### src/rtl/pc_defs.sv
// Shared definitions for the program-counter stage: FSM encoding, default widths
// and the fixed PC increments.
package pc_defs;

  typedef enum logic [1:0] {
    BOOT = 2'd0,
    RUN  = 2'd1,
    HALT = 2'd2
  } pc_state_t;

  localparam int PC_W_DEF  = 8;
  localparam int OFF_W_DEF = 4;
  localparam int CNT_W_DEF = 16;

  localparam int SEQ_INC  = 1;
  localparam int SKIP_INC = 2;

endpackage

### src/rtl/pc_next_calc.sv
// Combinational next-PC datapath. The sum is one bit wider than the PC so the
// top bit flags overflow on add and borrow on subtract.
module pc_next_calc
  import pc_defs::*;
#(
  parameter int PC_W  = PC_W_DEF,
  parameter int OFF_W = OFF_W_DEF
) (
  input  logic [PC_W-1:0]  pc,
  input  logic             branch_en,
  input  logic             branch_sub,
  input  logic [OFF_W-1:0] branch_off,
  input  logic             skip_en,
  output logic [PC_W-1:0]  next_pc,
  output logic             next_wrap
);

  logic [PC_W:0] pc_ext;
  logic [PC_W:0] off_ext;
  logic [PC_W:0] sum;

  assign pc_ext  = {1'b0, pc};
  assign off_ext = {{(PC_W + 1 - OFF_W){1'b0}}, branch_off};

  // Branch beats skip beats sequential; the caller gates the enables by state.
  always_comb begin
    sum = pc_ext + (PC_W + 1)'(SEQ_INC);
    if (branch_en) begin
      if (branch_sub) sum = pc_ext - off_ext;
      else            sum = pc_ext + off_ext;
    end else if (skip_en) begin
      sum = pc_ext + (PC_W + 1)'(SKIP_INC);
    end
  end

  assign next_pc   = sum[PC_W-1:0];
  assign next_wrap = sum[PC_W];

endmodule

### src/rtl/unidade_pc.sv
// Program-counter stage: PC register, BOOT/RUN/HALT fetch control, registered
// wrap flag and a saturating retired-instruction counter.
module unidade_pc
  import pc_defs::*;
#(
  parameter int              PC_W     = PC_W_DEF,
  parameter int              OFF_W    = OFF_W_DEF,
  parameter int              CNT_W    = CNT_W_DEF,
  parameter logic [PC_W-1:0] PC_RESET = '0
) (
  input  logic             clock,
  input  logic             reset,
  input  logic             branch_en,
  input  logic             branch_sub,
  input  logic [OFF_W-1:0] branch_off,
  input  logic             skip_en,
  input  logic             halt_req,
  input  logic             resume,
  output logic [PC_W-1:0]  pc,
  output logic             instr_valid,
  output logic             halted,
  output logic             pc_wrap,
  output logic [CNT_W-1:0] retired
);

  pc_state_t       state;
  logic            calc_branch;
  logic            calc_skip;
  logic [PC_W-1:0] next_pc;
  logic            next_wrap;

  // Outside RUN the calculator falls back to pc + 1, which is exactly the resume step.
  assign calc_branch = branch_en && (state == RUN);
  assign calc_skip   = skip_en   && (state == RUN);

  pc_next_calc #(
    .PC_W (PC_W),
    .OFF_W(OFF_W)
  ) u_next (
    .pc        (pc),
    .branch_en (calc_branch),
    .branch_sub(branch_sub),
    .branch_off(branch_off),
    .skip_en   (calc_skip),
    .next_pc   (next_pc),
    .next_wrap (next_wrap)
  );

  always_ff @(posedge clock) begin
    if (reset) begin
      state   <= BOOT;
      pc      <= PC_RESET;
      pc_wrap <= 1'b0;
      retired <= '0;
    end else begin
      pc_wrap <= 1'b0;
      case (state)
        BOOT: state <= RUN;
        RUN: begin
          if (retired != '1) retired <= retired + CNT_W'(1);
          if (halt_req) begin
            state <= HALT;
          end else begin
            pc      <= next_pc;
            pc_wrap <= next_wrap;
          end
        end
        HALT: begin
          if (resume) begin
            state   <= RUN;
            pc      <= next_pc;
            pc_wrap <= next_wrap;
          end
        end
        default: state <= BOOT;
      endcase
    end
  end

  assign instr_valid = (state == RUN);
  assign halted      = (state == HALT);

endmodule
### config.mk
export PLATFORM = asap7
export DESIGN_NAME = unidade_pc
export DESIGN_NICKNAME = d
export VERILOG_FILES = /design/src/rtl/pc_defs.sv /design/src/rtl/pc_next_calc.sv /design/src/rtl/unidade_pc.sv
export SDC_FILE = /design/constraint.sdc
export NUM_CORES = 1
export LEC_CHECK = 0
export BUFFER_PORTS_ARGS = -buffer_cell BUFx2_ASAP7_75t_R
export CORE_MARGIN = 1
export CORE_UTILIZATION = 35
export CORNER = WC
export CTS_BUF_LIST = BUFx8_ASAP7_75t_R
export CTS_CLUSTER_SIZE = 30
export DETAILED_ROUTE_END_ITERATION = 7
export SYNTH_ARGS = -nofsm -noshare
export SYNTH_HDL_FRONTEND = slang
export SYNTH_HIERARCHICAL = 1
export SYNTH_MINIMUM_KEEP_SIZE = 0
export SYNTH_SLANG_ARGS = --single-unit
### constraint.sdc
# times in ps, capacitances in fF
create_clock -name clock -period 680 [get_ports clock]
set_input_delay 0 -clock clock [delete_from_list [all_inputs] [get_ports clock]]
set_output_delay 0 -clock clock [all_outputs]
set_load 0.5 [all_outputs]
==> results of run 1 <==
[power groups by stage]
stage               Clock, mW  Sequential, mW  Combinational [mW]
finish                 0.0234          0.0399              0.0265
global route           0.0249          0.0399              0.0281
CTS                    0.0239          0.0399              0.0268
detailed placement          0          0.0412              0.0265
global placement            0          0.0412              0.0264
floorplan                   0          0.0411              0.0235
[registers in the layout, indices dropped and copies added (netlist names)]
register,count
pc,8
pc_wrap,1
retired,16
state,2
[how the worst max path moves through the flow]
stage                     slack, ps  depth (start not counted)                  to                from
after CTS                        92                         13  pc[5]$_SDFFE_PP0P_  pc[0]$_SDFFE_PP0P_
final                            94                         13  pc[5]$_SDFFE_PP0P_  pc[0]$_SDFFE_PP0P_
after global placement           69                         14  pc[7]$_SDFFE_PP0P_          branch_sub
after floorplan                  62                         15  pc[7]$_SDFFE_PP0P_          branch_sub
after global routing             70                         13  pc[5]$_SDFFE_PP0P_  pc[0]$_SDFFE_PP0P_
after detailed placement         65                         14  pc[7]$_SDFFE_PP0P_          branch_sub
[what timing repair did]
| item | CTS | global route |
|---|---|---|
| endpoints found under the hold margin | 5 | 0 |
| setup buffers | 0 | 0 |
| hold buffers | 3 | 0 |
[final cells by class]
type	count	area, sq um
clock buffer	3	0.5249
fill	444	48.07
sequential	27	7.873
multi-input combinational	161	18.17
tap	66	1.925
clock inverter	1	0.05832
inverter	39	1.706
timing repair buffer	41	2.989
[logic make-up (layout without fill, tap and decap cells)]
| family | Yosys count | count (layout) | synth area share |
|---|---|---|---|
| DFF | 27 | 27 | 0.2667 |
| and+or+nand+nor | 96 | 96 | 0.3141 |
| xor gates and xnor gates | 20 | 20 | 0.1136 |
| AOI/OAI and AO/OA | 41 | 41 | 0.1649 |
| adders and majority gates | 4 | 4 | 0.02272 |
| buffers and inverters | 60 | 84 | 0.1180 |
[metrics by stage]
stage | setup slack (ps) | cells | hold slack (ps) | utilization
after global placement | 69.25 | 331 | 33.42 | 0.3990
final | 93.79 | 338 | 0.4496 | 0.4088
after CTS | 91.54 | 338 | 0.6537 | 0.4088
after floorplan | 62.24 | 248 | -8.678 | -
after global routing | 70.43 | 338 | 1.631 | 0.4088
after detailed placement | 64.54 | 331 | 33.16 | 0.3990
[cells in the final DEF (no fill, tap or decap), drive strengths merged]
cell,count
MAJ,2
OR4,10
AND4,3
FA,2
AND2,18
AO21,8
OA21,7
AND5,4
AO32,1
OR2,12
OAI21,5
AO33,1
NOR2,13
OR5,1
BUF,44
INV,40
XOR2,4
NAND3,1
DFFHQN,27
AOI22,1
XNOR2,16
AO22,1
OA211,11
NOR3,3
AO31,3
NAND2,9
OR3,9
AOI21,3
AND3,13
[metal layers]
layer | vias to the layer above | part of all wire | global-route usage
M3 | 74 | 0.47 | 0.09950
M5 | 0 | 0.037 | 0.01618
M2 | 1094 | 0.42 | 0.1166
M7 | - | 0 | 0
M6 | 0 | 0 | 0
M1 | 847 | - | -
M4 | 20 | 0.067 | 0.01721
[critical path, delay by kind of cell (launching register included)]
kind	cells	cell delay [ps]
compound gates	2	84
xor+xnor	1	30
fa+ha+maj	3	147
buf+inv	4	128
flops	1	75
simple gates	3	117
[cells in the mapped netlist, types with 2 or more instances]
cell,instances,area [sq um]
XOR2x2,4,0.6415
OA211x2,11,1.283
FAx1,2,0.4082
OR2x2,11,0.9623
NAND2x1,9,0.7873
OR4x1,9,0.9185
AND3x1,12,1.050
BUFx6f,3,0.4374
INVx1,39,1.706
XNOR2x2,6,0.9623
OA21x2,7,0.7144
AND2x2,17,1.487
NOR2x1,13,1.137
AND5x1,4,0.4666
AO31x2,3,0.6998
BUFx2,16,1.166
NOR3x1,3,0.4811
AND4x1,3,0.3062
OR3x1,9,0.7873
BUFx3,2,0.1750
XNOR2x1,10,1.750
MAJx2,2,0.2624
OAI21x1,5,0.5832
AOI21x1,3,0.3499
DFFHQNx1,27,7.873
AO21x1,8,0.6998
==> impl_metrics.ini, run 1 <==
[place]
placed_area_sq_um = 32.44
routabilityCongestion = 0.5081
dp_hpwl_microns = 403.4
port_buffers = 37

[yosys]
seq_area_frac_synth = 0.2667
async_reset_ff_frac = 0
ys_ff_latch = 27
syn_inst = 248
ys_warn_count = 33
yosysUniqueCellTypes = 36
syn-num-nets = 261
syn_area_sq_um = 29.52
avgSynthCellArea_sq_um = 0.1190
ys.flop_type = DFFHQNx1

[setup_path]
path_cells = INVx1 > INVx1 > NAND2x1 > FAx1 > INVx1 > FAx1 > INVx1 > MAJx2 > OR4x1 > OA21x2 > XNOR2x1 > OR2x2 > OA211x2
rrSetupSlack_ps = 94
crit_top_cell = INVx1
crit_path_start_kind = flip-flop
reg2reg_to = pc[5]$_SDFFE_PP0P_
arrival_ps = 647
r2r_start = pc[0]$_SDFFE_PP0P_
path_class = reg -> reg
critPathMaxStageDelay_ps = 75
required_ps = 741
cp-end-kind = flip-flop
cp_slowest_cell = DFFHQNx1
reg2regPathDepth = 13
cp_max_fo = 6

[global_routing]
grt_max_degree = 25
overflow = 0
grt_pass1_wl_microns = 849
grt_pass1_vias = 1876
globalRouteTotalUtil = 0.05124

[route]
wl_m4_microns = 34
drt-m2-wl_microns = 214
wirelength_microns = 509
routedWlPerCell_microns = 1.506
ant_nets = 0
wl_m3_microns = 241
drt_iter0_drc = 45
drc = 0
viasPerCell = 6.021
firstDrtPassIters = 3
num_vias = 2035

[final_layout]
nets = 286
diodes = 0
design_area_sq_um = 33.24
areaGrowthSynthToFinish_pct = 12.59
drive_gt1_frac = 0.4118

[timing]
tightest_slew_ps = 238.1
min_period_ps = 586.2
finalSetupViolations = 0
hold_violations = 0
fin_skew_ps = 3.651
setup_tns_ps = 0
rsz0062_at_grt = no
max_freq_mhz = 1706
finalCritPeriodShare = 0.8621
maxSlewViolCount = 0
relSlewSlack = 0.2558

[floorplan]
die_w_microns = 11.18
rows = 33
coreArea_sq_um = 81.31
io_pins = 38
dieArea_sq_um = 125.1
die_y_microns = 11.18
start_util = 0.3631

[clock_tree]
path_clk_slew_ps = 28
cts_buffers = 3
insertion_delay_ps = 66
htreeDepth = 1
clock-sinks = 27
cts_tree = built
ctsResizeCount = 0
cts_root_buf = BUFx8
cts_buffer_depth = 2

[power]
p_int_mw = 0.06471
ir_drop_v = 0.001172
p_comb_frac = 0.296
switching_power_mw = 0.02466
p_per_area_nw_per_um2 = 2701
p_seq_frac = 0.444
power.share.clock = 0.260
power_mw = 0.08979
switching_share = 0.2746
leakage_nw = 422.6

[flow_run]
drv_cap = 0

[min_path]
hold_start = reset
hp-class = in -> reg
hold_end = retired[0]$_SDFFE_PP0P_
whs_path_depth = 4

[outcome]
status = complete, no violations
Note: power is estimated with default switching activity, not from simulation.
==> run 2: changes to the inputs <==
--- a/config.mk
+++ b/config.mk
@@ -12,6 +12,7 @@
 export CTS_BUF_LIST = BUFx8_ASAP7_75t_R
 export CTS_CLUSTER_SIZE = 30
 export DETAILED_ROUTE_END_ITERATION = 7
+export MAX_ROUTING_LAYER = M5
 export SYNTH_ARGS = -nofsm -noshare
 export SYNTH_HDL_FRONTEND = slang
 export SYNTH_HIERARCHICAL = 1
==> run 2 against run 1 <==
  * Register-to-register slack got worse by 3 ps
  * Via count fell by 0.54%
  * Hold slack improved by 1.7 ps
  * Non-clock buffer count did not move
  * Flip-flop and latch count did not move
  * Core utilization did not move
  * Final area did not move
  * Total power rose by 0.14%
  * Sequential share of layout area did not move
  * Critical path type unchanged
  * Critical endpoint unchanged
  * Largest power group unchanged
==> impl_metrics.ini, run 2 (same netlist as run 1, synthesis figures left out) <==
[final_layout]
largest_reg_flops = 16
fin_cells = 338
nets = 286
layout_common_cells = BUFx2, INVx1, DFFHQNx1
diodes = 0
largest_register = retired
fillers = 441
drive_gt1_frac = 0.4118
areaGrowthSynthToFinish_pct = 12.59
mostFrequentLayoutCell = BUFx2
reg_top3 = retired: 16 flops, pc: 8 flops, state: 2 flops

[route]
firstDrtPassIters = 3
wl_m3_microns = 245
num_vias = 2024
drt-m2-wl_microns = 231
wirelength_microns = 512
routedWlPerCell_microns = 1.515
wl_m4_microns = 19
ant_nets = 0
drc = 0
drt_iter0_drc = 55
viasPerCell = 5.988

[clock_tree]
insertion_delay_ps = 66
htreeDepth = 1
cts_setup_buffers = 0
cts_root_buf = BUFx8
cts_buffers = 3
cts_buffer_depth = 2
clock-sinks = 27
path_clk_slew_ps = 26
cts_tree = built

[power]
p_per_area_nw_per_um2 = 2705
power_mw = 0.08992
ir_drop_v = 0.0007859
leakage_nw = 422.6

[floorplan]
die_w_microns = 11.18
coreArea_sq_um = 81.31
io_pins = 38
rows = 33
die_y_microns = 11.18
dieArea_sq_um = 125.1
start_util = 0.3631

[global_routing]
grt_pass1_vias = 1927
globalRouteTotalUtil = 0.06676
overflow = 0
grt_max_degree = 25
grt_pass1_wl_microns = 860

[timing]
maxSlewViolCount = 0
holdWs_ps = 2.141
setup_tns_ps = 0
fin_skew_ps = 3.550
finalCritPeriodShare = 0.8663
rsz0062_at_grt = no
min_period_ps = 589.1
finalSetupViolations = 0
finalWorstSetupSlack_ps = 90.89
relSlewSlack = 0.2682
tightest_slew_ps = 234.2
max_freq_mhz = 1697
hold_violations = 0

[setup_path]
arrival_ps = 650
crit_path_start_kind = flip-flop
cp_max_fo = 6
cp-end-kind = flip-flop
path_class = reg -> reg
required_ps = 741

[place]
routabilityCongestion = 0.5076
place_inst = 331
port_buffers = 37
place_ws_ps = 63.62
dp_hpwl_microns = 403.7

[outcome]
status = complete, no violations

[flow_run]
drv_cap = 0

[min_path]
hp-class = in -> reg
run 2: cell counts in the layout (fill, tap and decap cells not counted):
Identical to the previous run, type by type.
run 2: power by group:
part	internal (mW)	total, mW	switching [mW]
logic	0.0136	0.0265	0.0126
registers	0.0390	0.0399	0.000788
clock network	0.0121	0.0235	0.0114
total	0.0647	0.0899	0.0248
run 2: area by class of cell:
cell class | instances | area, sq um | share of cell area
Multi-Input combinational cell | 161 | 18.17 | 0.5465
Sequential cell | 27 | 7.873 | 0.2368
Timing Repair Buffer | 41 | 2.989 | 0.08991
Tap cell | 66 | 1.925 | 0.05789
Inverter | 39 | 1.706 | 0.05132
Clock buffer | 3 | 0.5249 | 0.01579
Clock inverter | 1 | 0.05832 | 0.001754
run 2: timing repair:
item	CTS	global route
hold endpoints to repair	5	0
hold buffers	3	0
gates resized for setup	0	0
run 2: critical path, stage by stage (launching register included):
cell and delay, ps:
DFFHQNx1 78, INVx1 34, INVx1 24, NAND2x1 20, FAx1 44, INVx1 37, FAx1 50, INVx1 34
MAJx2 53, OR4x1 60, OA21x2 31, XNOR2x1 30, OR2x2 38, OA211x2 52
run 2: per-layer routing:
metal,GRT usage,part of all wire
M2,0.1229,0.45
M3,0.1020,0.48
M4,0.007143,0.037
M5,0.01652,0.031
M6,-,0
M7,-,0
run 2: final timing paths:
check	start	cells after the start	slack [ps]	to
worst min register to register	retired[15]$_SDFFE_PP0P_	1	84	retired[15]$_SDFFE_PP0P_
worst max-delay path	pc[0]$_SDFFE_PP0P_	13	91	pc[5]$_SDFFE_PP0P_
worst max register to register	pc[0]$_SDFFE_PP0P_	13	91	pc[5]$_SDFFE_PP0P_
worst min-delay path	reset	4	2	retired[0]$_SDFFE_PP0P_
run 2: per-stage QoR:
step                      area [sq um]    util
after floorplan                  29.52       -
after global placement           32.44  0.3990
after detailed placement         32.44  0.3990
after CTS                        33.24  0.4088
after global routing             33.24  0.4088
final                            33.24  0.4088
